===== config.mk =====
export PLATFORM = ihp-sg13g2
export DESIGN_NAME = sequential_divider
export DESIGN_NICKNAME = d
export VERILOG_FILES = /design/src/rtl/sequential_divider.sv
export SDC_FILE = /design/constraint.sdc
export NUM_CORES = 1
export LEC_CHECK = 0
export ABC_AREA = 1
export BUFFER_PORTS_ARGS = -buffer_cell sg13g2_buf_2
export CORE_MARGIN = 25
export CORE_UTILIZATION = 40
export DETAILED_ROUTE_END_ITERATION = 8
export GPL_ROUTABILITY_DRIVEN = 0
export PLACE_DENSITY = 0.66
export SYNTH_ARGS = -nofsm -noshare
export SYNTH_HDL_FRONTEND = slang
export SYNTH_SLANG_ARGS = --single-unit

===== constraint.sdc =====
create_clock -name clk -period 1 [get_ports clk]
set_input_delay 0.05 -clock clk [delete_from_list [all_inputs] [get_ports clk]]
set_output_delay 0.05 -clock clk [all_outputs]
set_load 0.02 [all_outputs]

===== src/rtl/sequential_divider.sv =====
// Multi-cycle unsigned restoring divider: one quotient bit per clock, one-cycle done pulse.
// Optional macro DIVIDER_DIV0_FLAG_EN adds a div_by_zero flag and a one-cycle divide-by-zero path.
//   state | meaning
//   IDLE  | waiting for start, results held
//   CALC  | iterating, one quotient bit per edge
//   DONE  | done pulse; a start here is accepted back-to-back
module sequential_divider #(
    parameter int SIZE = 4
) (
    input  logic            clk,
    input  logic            rst,
    input  logic            start,
    input  logic [SIZE-1:0] dividend,
    input  logic [SIZE-1:0] divisor,
    output logic            busy,
    output logic            done,
    output logic [SIZE-1:0] quotient,
    output logic [SIZE-1:0] remainder
`ifdef DIVIDER_DIV0_FLAG_EN
    ,
    output logic            div_by_zero
`endif
);

    localparam int CW = $clog2(SIZE + 1);

    typedef enum logic [1:0] {
        IDLE = 2'd0,
        CALC = 2'd1,
        DONE = 2'd2
    } state_t;

    state_t          state;
    logic [CW-1:0]   count;
    logic [SIZE-1:0] part_rem;
    logic [SIZE-1:0] work_div;
    logic [SIZE-1:0] div_reg;

    logic [SIZE:0]   shifted;
    logic [SIZE:0]   trial;
    logic            q_bit;
    logic [SIZE-1:0] next_rem;

    // part_rem < divisor keeps the SIZE+1-bit trial in range; its MSB is the borrow
    always_comb begin
        shifted  = {part_rem, work_div[SIZE-1]};
        trial    = shifted - {1'b0, div_reg};
        q_bit    = ~trial[SIZE];
        next_rem = q_bit ? trial[SIZE-1:0] : shifted[SIZE-1:0];
    end

    always_ff @(posedge clk or posedge rst) begin
        if (rst) begin
            state     <= IDLE;
            busy      <= 1'b0;
            done      <= 1'b0;
            quotient  <= '0;
            remainder <= '0;
            count     <= '0;
            part_rem  <= '0;
            work_div  <= '0;
            div_reg   <= '0;
`ifdef DIVIDER_DIV0_FLAG_EN
            div_by_zero <= 1'b0;
`endif
        end else begin
            done <= 1'b0;
            case (state)
                IDLE, DONE: begin
                    if (start) begin
`ifdef DIVIDER_DIV0_FLAG_EN
                        div_by_zero <= 1'b0;
                        if (divisor == '0) begin
                            state       <= DONE;
                            busy        <= 1'b0;
                            done        <= 1'b1;
                            quotient    <= '1;
                            remainder   <= dividend;
                            div_by_zero <= 1'b1;
                        end else
`endif
                        begin
                            state    <= CALC;
                            busy     <= 1'b1;
                            div_reg  <= divisor;
                            work_div <= dividend;
                            part_rem <= '0;
                            count    <= CW'(SIZE);
                        end
                    end else begin
                        state <= IDLE;
                        busy  <= 1'b0;
                    end
                end
                CALC: begin
                    // quotient bits enter work_div from the right as dividend bits leave on the left
                    work_div <= {work_div[SIZE-2:0], q_bit};
                    part_rem <= next_rem;
                    count    <= count - CW'(1);
                    if (count == CW'(1)) begin
                        quotient  <= {work_div[SIZE-2:0], q_bit};
                        remainder <= next_rem;
                        state     <= DONE;
                        busy      <= 1'b0;
                        done      <= 1'b1;
                    end
                end
                default: begin
                    state <= IDLE;
                    busy  <= 1'b0;
                end
            endcase
        end
    end

endmodule

==> results of run 1 <==
-- cells by family (layout without fill, tap and decap cells) --
kind of cell / Yosys count / after routing / share of synthesized area
compound gates: 24 / 24 / 0.103
xor+xnor: 6 / 6 / 0.0399
buf+inv: 21 / 79 / 0.0607
flops: 26 / 26 / 0.584
mux: 2 / 2 / 0.0166
simple gates: 50 / 50 / 0.196
-- layout make-up --
class	instances	area (um2)
sequential	26	1280
clock buffer	6	79.8
clock inverter	2	10.9
timing repair buffer	51	410
multi-input combinational	82	787
inverter	20	118
fill	323	2560
-- critical path: stages (launching register included) --
cell	delay, ps
sg13g2_dfrbpq_1	190
sg13g2_inv_2	40
sg13g2_nor2_2	60
sg13g2_o21ai_1	90
sg13g2_nand2_1	60
sg13g2_nand2_2	60
sg13g2_nand2_2	40
sg13g2_nand2_2	70
sg13g2_xnor2_1	100
sg13g2_buf_2	100
sg13g2_nand2b_2	40
sg13g2_nand3_1	70
sg13g2_o21ai_1	60
-- cells in the mapped netlist, drive strengths merged --
cell type  number
a22oi           4
xnor2           6
mux2            2
dfrbpq         26
a21oi           5
inv            20
nand2          25
nand2b          4
o21ai          15
nand3          11
nor2            8
nor3            2
buf             1
-- metal layers --
metal   up-vias  global-route usage  wire length (um)
Metal5        -                   0                 0
Metal4        0                   0                74
Metal3       18              0.0567              1620
Metal2      430              0.0923              2250
Metal1      554                   -                 -
-- timing repair --
action                                 in CTS  in global routing
endpoints found under the hold margin       0                  0
pin swaps                                   2                  3
setup endpoints to repair                  10                 10
gates resized for setup                     1                  2
setup buffers                               5                  3
-- per-stage QoR --
stage / std cells / util / cell area (um2) / setup slack (ps) / TNS (ps)
floorplan: 129 / - / 2190 / -63.2 / -354
global placement: 171 / 0.482 / 2520 / -38.4 / -284
detailed placement: 171 / 0.482 / 2520 / -82.0 / -563
CTS: 184 / 0.507 / 2650 / -67.2 / -501
global route: 187 / 0.512 / 2680 / -179 / -1660
finish: 187 / 0.512 / 2680 / -108 / -920
-- worst max-delay path by stage --
stage | end | cells after the start
floorplan | part_rem[2] | 11
global placement | remainder[0] | 13
detailed placement | part_rem[1] | 11
CTS | part_rem[1] | 12
global route | remainder[0] | 13
finish | part_rem[1] | 12
==> results by stage, run 1 <==
Outcome:
- The run finished, with violations left.
- The final reports fail on setup timing.

Worst setup path:
- The beginning of the worst register-to-register path is div_reg[1].
- The top fanout value on the critical path is 4.
- The worst register-to-register path ends at part_rem[1].
- The setup slack of the worst register-to-register path is -110 ps.
- The kind of capture point of the worst setup path is a flop.
- The kind of start point of the critical path is a flop.
- The worst reg-to-reg path cell count is 12.
- The arrival time of data at the critical path endpoint is 1170 ps.
- At the worst endpoint, the required time is 1060 ps.
- The worst setup path is of the reg2reg kind.
- The start point of the critical path is div_reg[1].

Clocking:
- The clock tree from TritonCTS is done.
- The worst-case clock buffer depth is 2.
- TritonCTS created 5 clock buffers.
- The H-tree level count is 2.
- The CTS sink count is 26.
- The root cell of the clock tree is sg13g2_buf_4.
- The hold buffer count at CTS is 0.
- Clock-pin slew was measured on the worst setup and hold paths at 50 ps.
- The clock reaches the later pin of the worst-skew pair after approximately 200 ps.

Timing:
- For this run, the top clock speed supported by timing is approximately 0.90 GHz.
- The number of max-fanout violations in the final report is 0.
- The total of endpoints with negative setup slack in the final report is 10.
- Setup repair after global routing could not meet its margin everywhere.
- The total count of hold-check failures in the final report came to 0.
- The relative slew slack is 0.923.
- In the finished design, the share of the clock period the worst path needs comes to 1.11.
- Once routing completed, OpenROAD measured the worst setup slack at -108 ps.
- The total count of max-transition violations in the final report is 0.
- At the pin with the least slew margin, the transition time is just under 200 ps.
- The final period demand of the worst path is ~1100 ps.
- Across the routed clock network, the largest skew measured is 4.30 ps.
- On the final layout, the worst hold slack is 30.7 ps.

Floorplan:
- Row generation in the floorplan step produced 19 rows.
- The placeable core region is between 5000 and 6000 um2.
- The count of pins on the block boundary is 21.
- The height of the die is 124 um.
- The initial cell density of the core is 0.417.
- The die covers 15300 um2.
- The inserted tap cell count is 0.
- The die is 124 um wide.

Detailed routing:
- After detailed routing, the total wire length is 3940 um.
- Once detail routing completed, the nets flagged for antenna violations numbered 0.
- The first-pass iteration count of the detailed router is 4.
- The total number of vias is about 1000.
- The remaining routing DRC violations is 0.
- After detailed routing, the average wire length per cell comes to 21.1 um.
- The detailed-route vias per instance is 5.36.
- For this block, the initial DRC count from the detailed router was 56.

Yosys:
- The net count of the mapped netlist is 140.
- The post-synthesis cell area is approximately 2200 um2.
- Of the post-synthesis cell area, the dominant cell type holds 0.584.
- A synthesized cell averages 16.9 um2.
- The post-synthesis instance total is 129.
- The post-synthesis sequential element count is 26.
- The share of the Yosys chip area taken by registers is 0.584.
- By area the synthesized netlist is led by sg13g2_dfrbpq_1 (58%), sg13g2_nand2_1 (6.3%), sg13g2_o21ai_1 (6.2%), sg13g2_nand3_1 (4.6%), sg13g2_inv_1 (4.2%).
- The cell taking the most area after synthesis is sg13g2_dfrbpq_1.
- The synthesis warning total is 1.
- The count of different cell masters after synthesis is 18.

Finish:
- The area growth from synthesis to layout is 22.9%.
- The share of layout cells above drive strength 1 is 0.235.
- Leaving out fill and tap cells, the most frequent cell in the layout is sg13g2_buf_1.
- The top cell types in the final layout, fill and taps aside, are sg13g2_buf_1 (30), sg13g2_dfrbpq_1 (24), sg13g2_buf_2 (22).
- At the end of the flow, the number of nets in the layout was between 150 and 200.
- The antenna cell count is 0.

Global route:
- The number of global-route vias before repair is 1065.
- For this run, the total global-route usage over all layers was measured as 0.0362.
- The number of antenna violations at the first check in global routing was 0.
- Entering global routing, the biggest net connects 9 pins.
- The first global-routing pass estimated between 6000 and 7000 um of wire.
- The total overflow left after global routing is 0.

Place:
- The count of port buffers added during placement is 20.
- The post-DP HPWL is 3010 um.

Hold path:
- The end point of the most critical hold path is div_reg[1].
- The startpoint of the tightest hold check path is divisor[1].
- The class of the tightest hold or removal check is in2reg.
- Along the worst hold path, the cell count comes to 3.

Run:
- The number of maximum-capacitance violations is 0.
Power of run 1 is not shown: default switching activity piles up to over one toggle a cycle in this logic, so the estimate is an artifact.
==> inputs of run 2 (changes only) <==
--- a/config.mk
+++ b/config.mk
@@ -11,7 +11,7 @@
 export CORE_UTILIZATION = 40
 export DETAILED_ROUTE_END_ITERATION = 8
 export GPL_ROUTABILITY_DRIVEN = 0
-export PLACE_DENSITY = 0.66
+export SKIP_LAST_GASP = 1
 export SYNTH_ARGS = -nofsm -noshare
 export SYNTH_HDL_FRONTEND = slang
 export SYNTH_SLANG_ARGS = --single-unit
==> run 2 against run 1 <==
Net effect: the run still ends with setup timing unresolved; critical path depth grew 1; utilization grew 0.069 points; flip-flop and latch count is the same; final cell count shrank 0.53%; clock-buffer cell count is the same.
==> results by stage, run 2 (same netlist as run 1, synthesis figures left out) <==
Timing:
- Setup repair after global routing could not meet its margin everywhere.
- The number of max-fanout violations in the final report came to 0 (unchanged).
- The total count of max-transition violations in the final report is 0 (unchanged).
- The setup slack after layout is -135 ps (-27.0 ps).
- The clock skew is 4.50 ps (+0.201 ps).
- The relative slew slack is 0.912 (-0.0111).
- The total count of hold-check failures in the final report is 0 (unchanged).
- The total of endpoints with negative setup slack in the final report is 10 (unchanged).
- The share of the cycle needed by the critical path after routing is 1.14 (+0.0270).
- The final total negative setup slack is -1090 ps (-166 ps).
- The maximum operating frequency is 0.881 GHz (-2.4%).
- The final period demand of the worst path is 1140 ps (+27.0 ps).
- The actual transition at the worst max-transition pin is 221 ps (+27.8 ps).

Finish:
- The final cell count without fillers is 186 (-0.53%).
- The antenna cell count is 0 (unchanged).
- Leaving out fill and tap cells, the most frequent cell in the layout is sg13g2_buf_1.
- Leaving out fill and tap cells, the most frequent cells in the layout are sg13g2_buf_1 (28), sg13g2_dfrbpq_1 (24), sg13g2_buf_2 (23).
- Compared with the post-synthesis result, the final layout area differs by 23.1%.
- The net count of the finished layout is 196 (-0.51%).
- The utilization after layout is 0.513 (+0.000693).
- The share of layout cells above drive strength 1 came to 0.258 (+0.0228).

Global route:
- In this run the most used layer during global routing was Metal2.
- The number of antenna violations at the first check in global routing is 0 (unchanged).
- The aggregate global-route resource usage was 0.0378 (+0.00156).
- The Metal2 layer usage reported by global route is 0.0988 (+0.00655).
- The global-route congestion overflow total is 0 (unchanged).
- The pin count of the biggest net entering global routing is 9 (unchanged).
- The number of global-route vias before repair was 1062 (-0.28%).
- The first-pass GRT wire length is 6570 um (+3.9%).
- The global routing usage on Metal4 came to 0 (unchanged).
- The Metal3 track utilization from global routing is 0.0572 (+0.000457).

Clocking:
- The CTS sink count is 26 (unchanged).
- The hold buffer count at CTS was 0 (unchanged).
- The worst-case clock buffer depth is 2 (unchanged).
- The clock input transition at the sequential cells of the worst setup and hold paths is 50 ps (about the same).
- In this run the clock root is driven by a sg13g2_buf_4.
- The number of buffers added by the clock tree synthesis step is 5 (unchanged).
- The H-tree level count is 2 (unchanged).
- TritonCTS built the clock tree.
- The latest clock arrival within the worst-skew pair was 200 ps (about the same).

Detailed routing:
- The detailed-route vias per instance is 5.42 (+1.2%).
- The remaining routing DRC violations was 0 (unchanged).
- The wire length after detailed routing is 3960 um (+0.46%).
- The total number of vias is 1009 (+0.70%).
- The antenna violation net count after detailed routing came to 0 (unchanged).
- The average wire length per cell after detail routing is 21.3 um (+1.0%).
- The number of design-rule violations left by the first detailed-router iteration is 57 (+1.8%).
- The first-pass iteration count of the detailed router came to 4 (unchanged).

Worst setup path:
- The worst reg-to-reg path cell count is 13 (+1).
- The worst setup path is captured at a flop.
- The top fanout value on the critical path came to 5 (+1).
- The arrival time of data at the critical path endpoint is 1200 ps (+30 ps).
- The setup path with the least slack is of type reg2reg.
- The kind of start point of the critical path is a flop.
- The required time of the critical path is 1070 ps (about the same).

Hold path:
- The count of cells along the worst hold path came to 3 (unchanged).
- The path class of the tightest hold or removal check is in2reg.

Place:
- The post-DP HPWL is 3030 um (+0.69%).
- The worst-case setup slack after placement is -138 ps (-55.8 ps).
- The count of port buffers added during placement is 20 (unchanged).
- The count of placed standard cells including taps is 170 (-0.58%).

Floorplan:
- The number of placement rows came to 19 (unchanged).
- The horizontal extent of the die is 124 um (unchanged).
- The height of the die came to 124 um (unchanged).
- The floorplan die area was 15300 um2 (unchanged).
- The count of pins on the block boundary is 21 (unchanged).
- The initial cell density of the core was 0.417 (unchanged).
- The inserted tap cell count is 0 (unchanged).
- The placeable core region is 5240 um2 (unchanged).

Outcome:
- The final reports fail on setup timing.
- The flow ran to the end, but the final reports show violations.

Run:
- The number of maximum-capacitance violations is 0 (unchanged).
## run 2: final cells by class
| type | instances | area (um2) |
|---|---|---|
| fill | 324 | 2550 |
| sequential | 26 | 1280 |
| multi-input combinational | 82 | 795 |
| clock inverter | 2 | 10.9 |
| timing repair buffer | 50 | 405 |
| clock buffer | 6 | 79.8 |
| inverter | 20 | 120 |
## run 2: stage by stage
stage / hold WS (ps) / cell area (um2)
final: 28.0 / 2690
after global routing: 19.4 / 2690
after global placement: 231 / 2510
after CTS: 17.8 / 2660
after detailed placement: 230 / 2510
after floorplan: 164 / 2190
## run 2: routing by layer
layer	share of wire	wire length [um]
Metal2	0.56	2210
Metal3	0.42	1640
Metal4	0.026	104
Metal5	0	0
## run 2: worst paths after layout
check / startpoint / endpoint / slack (ps)
worst max-delay path: div_reg[1] / part_rem[2] / -140
worst min-delay path: divisor[2] / div_reg[2] / 30
worst max register to register: div_reg[1] / part_rem[2] / -140
worst min register to register: remainder[0] / remainder[0] / 290
max in group asynchronous: rst / state[0] / 490
min in group asynchronous: rst / work_div[1] / 220
## run 2: repair_timing
| action | 4_1_cts | 5_1_grt |
|---|---|---|
| setup buffers | 6 | 2 |
| setup endpoints to repair | 10 | 13 |
| resized for setup | 2 | 5 |
| pin swaps | 3 | 5 |
## run 2: critical path, stage by stage (launching register included)
cell and delay [ps]:
sg13g2_dfrbpq_1 190, sg13g2_inv_2 40, sg13g2_nor2_2 60, sg13g2_o21ai_1 90, sg13g2_nand2_1 60, sg13g2_nand2_2 50
sg13g2_nand2_2 40, sg13g2_nand2_2 70, sg13g2_nand2_2 40, sg13g2_nand2_2 90, sg13g2_buf_1 90, sg13g2_nand2_2 40
sg13g2_nand3_1 90, sg13g2_o21ai_1 50
Power of run 2 is left out for the same reason.
==> inputs of run 3 (changes only) <==
--- a/config.mk
+++ b/config.mk
@@ -11,6 +11,7 @@
 export CORE_UTILIZATION = 40
 export DETAILED_ROUTE_END_ITERATION = 8
 export GPL_ROUTABILITY_DRIVEN = 0
+export PLACE_DENSITY = 0.61
 export SKIP_LAST_GASP = 1
 export SYNTH_ARGS = -nofsm -noshare
 export SYNTH_HDL_FRONTEND = slang
==> run 3 against run 2 <==
Net effect: the run still ends with setup timing unresolved; critical path depth shrank 1; final cell count is the same; sequential share of layout area is essentially flat; register-to-register slack is essentially flat; global-route usage hardly changed; clock skew is 2.0 ps higher; wire length increased by 0.56%.
==> results by stage, run 3 (same netlist as run 1, synthesis figures left out) <==
Floorplan:
- The placeable core region came to 5240 um2 (unchanged).
- The floorplan die area is 15300 um2 (unchanged).
- The height of the die is 124 um (unchanged).
- The number of placement rows came to 19 (unchanged).
- The horizontal extent of the die is 124 um (unchanged).
- The initial cell density of the core came to 0.417 (unchanged).
- The inserted tap cell count was 0 (unchanged).
- The count of pins on the block boundary was 21 (unchanged).

Worst setup path:
- The kind of capture point of the worst setup path is a flop.
- The worst reg-to-reg path cell count is 12 (-1).
- The top fanout value on the critical path came to 4 (-1).
- In this design, the largest share of critical-path delay is due to simple AND/OR/NAND/NOR gates.
- The setup path with the least slack is of type reg2reg.
- The kind of start point of the critical path is a flop.
- The worst stage delay on the critical path is 200 ps (about the same).
- The critical path starts at div_reg[0].
- The beginning of the worst register-to-register path is div_reg[0].
- The slowest cell on the critical path is sg13g2_dfrbpq_2.
- The required time of the critical path is 1060 ps (about the same).
- The buffering stage count on the worst path with inverters included is 2 (unchanged).
- Traced cell by cell, the critical path runs through inv_4, nor2_2, o21ai_1, nand2_1, nand2_2, nand2_2, nand2_2, xnor2_1, buf_2, nand2b_2, nand3_1, o21ai_1.
- The worst register-to-register path ends at part_rem[1].
- The setup slack of the worst register-to-register path came to -140 ps (about the same).
- The arrival time of data at the critical path endpoint is 1200 ps (about the same).
- The dominant cell type by count on the critical path is sg13g2_nand2_2.

Global route:
- The number of antenna violations at the first check in global routing was 0 (unchanged).
- The aggregate global-route resource usage is 0.0375 (-0.000260).
- The global-route congestion overflow total was 0 (unchanged).
- The number of global-route vias before repair is 1047 (-1.4%).
- The pin count of the biggest net entering global routing is 9 (unchanged).
- The first-pass GRT wire length is 6540 um (-0.34%).

Hold path:
- The min-delay analysis places its worst path in the category in2reg.
- The startpoint of the tightest hold check path is divisor[2].
- The count of cells along the worst hold path is 3 (unchanged).
- The end point of the most critical hold path is div_reg[2].

Timing:
- The worst hold margin came to 30.2 ps (+2.20 ps).
- The clock skew is 6.50 ps (+2.00 ps).
- The total count of hold-check failures in the final report was 0 (unchanged).
- The share of the cycle needed by the critical path after routing is 1.14 (+0.00639).
- The total count of max-transition violations in the final report came to 0 (unchanged).
- The total of endpoints with negative setup slack in the final report is 10 (unchanged).
- Setup repair after global routing could not meet its margin everywhere.
- The actual transition at the worst max-transition pin is 230 ps (+8.23 ps).
- The number of max-fanout violations in the final report is 0 (unchanged).
- The relative slew slack was 0.908 (-0.00328).
- The final period demand of the worst path came to 1140 ps (+6.39 ps).
- The setup slack after layout is -142 ps (-6.39 ps).
- The maximum operating frequency was 0.876 GHz (-0.56%).

Finish:
- The cell area after layout came to 2690 um2 (about the same).
- The net count of the finished layout is 196 (unchanged).
- The area growth from synthesis to layout came to 23.2% (about the same).
- The share of layout cells above drive strength 1 came to 0.258 (unchanged).
- The antenna cell count is 0 (unchanged).
- In the layout the commonest cells are sg13g2_buf_1 (29), sg13g2_dfrbpq_1 (24), sg13g2_buf_2 (22).
- The most common library cell in the layout ignoring fill and taps is sg13g2_buf_1.

Place:
- The area after detailed placement was 2530 um2 (+0.58%).
- The post-DP HPWL is 3090 um (+1.9%).
- The count of port buffers added during placement is 20 (unchanged).

Clocking:
- Clock tree synthesis selected as its root buffer the cell sg13g2_buf_4.
- The worst-case clock buffer depth is 2 (unchanged).
- TritonCTS built the clock tree.
- The H-tree level count is 2 (unchanged).
- The CTS sink count came to 26 (unchanged).
- The clock input transition at the sequential cells of the worst setup and hold paths is 50 ps (about the same).
- The number of buffers added by the clock tree synthesis step is 5 (unchanged).
- The latest clock arrival within the worst-skew pair is 200 ps (about the same).
- The hold buffer count at CTS is 0 (unchanged).

Detailed routing:
- The detailed-route vias per instance is 5.20 (-4.1%).
- The first-pass iteration count of the detailed router is 4 (unchanged).
- The remaining routing DRC violations is 0 (unchanged).
- The total number of vias is 968 (-4.1%).
- The wire length after detailed routing came to 3980 um (+0.56%).
- The average wire length per cell after detail routing is 21.4 um (+0.56%).
- The antenna violation net count after detailed routing came to 0 (unchanged).
- The number of design-rule violations left by the first detailed-router iteration is 49 (-14%).

Run:
- The number of maximum-capacitance violations is 0 (unchanged).

Outcome:
- The final reports fail on setup timing.
- The flow ran to the end, but the final reports show violations.
run 3: cell count changes in the layout (fill, tap and decap cells not counted):
cell	change
sg13g2_buf_1	+1
sg13g2_buf_2	-1
sg13g2_nor2_1	-1
sg13g2_nor2_2	+1
run 3: how the worst max path moves through the flow:
stage,slack (ps),cells past startpoint,end
floorplan,-60,11,part_rem[2]
global placement,-60,11,part_rem[1]
detailed placement,-120,11,part_rem[1]
CTS,-80,12,part_rem[0]
global route,-290,12,part_rem[1]
finish,-140,12,part_rem[1]
run 3: routing by layer:
metal	wire (um)	global-route usage	vias to the layer above
Metal1	-	-	551
Metal5	0	0	-
Metal3	1590	0.0547	10
Metal4	49	0.000298	0
Metal2	2340	0.101	407
run 3: timing repair:
item | in CTS | in global routing
endpoints found under the setup margin | 10 | 15
setup buffers | 3 | 3
pin swaps | 3 | 5
gates resized for setup | 2 | 6
run 3: through the flow:
step           cells  setup slack (ps)   util  TNS, ps
6_report         186              -142  0.513    -1250
5_1_grt          186              -291  0.513    -2620
4_1_cts          183             -84.9  0.505     -736
3_5_place_dp     172              -115  0.482    -1030
3_3_place_gp     172             -59.9  0.482     -503
2_1_floorplan    129             -63.2      -     -354
run 3: cell type report:
| class | instances | area [um2] |
|---|---|---|
| Clock buffer | 6 | 79.8 |
| Sequential cell | 26 | 1280 |
| Timing Repair Buffer | 50 | 403 |
| Clock inverter | 2 | 10.9 |
| Fill cell | 312 | 2550 |
| Multi-Input combinational cell | 82 | 798 |
| Inverter | 20 | 120 |
run 3: worst min-delay path, delay by kind of cell:
kind	cells	cell delay [ps]
buf+inv	1	60
compound gates	1	30
simple gates	1	60
Power of run 3 is left out for the same reason.
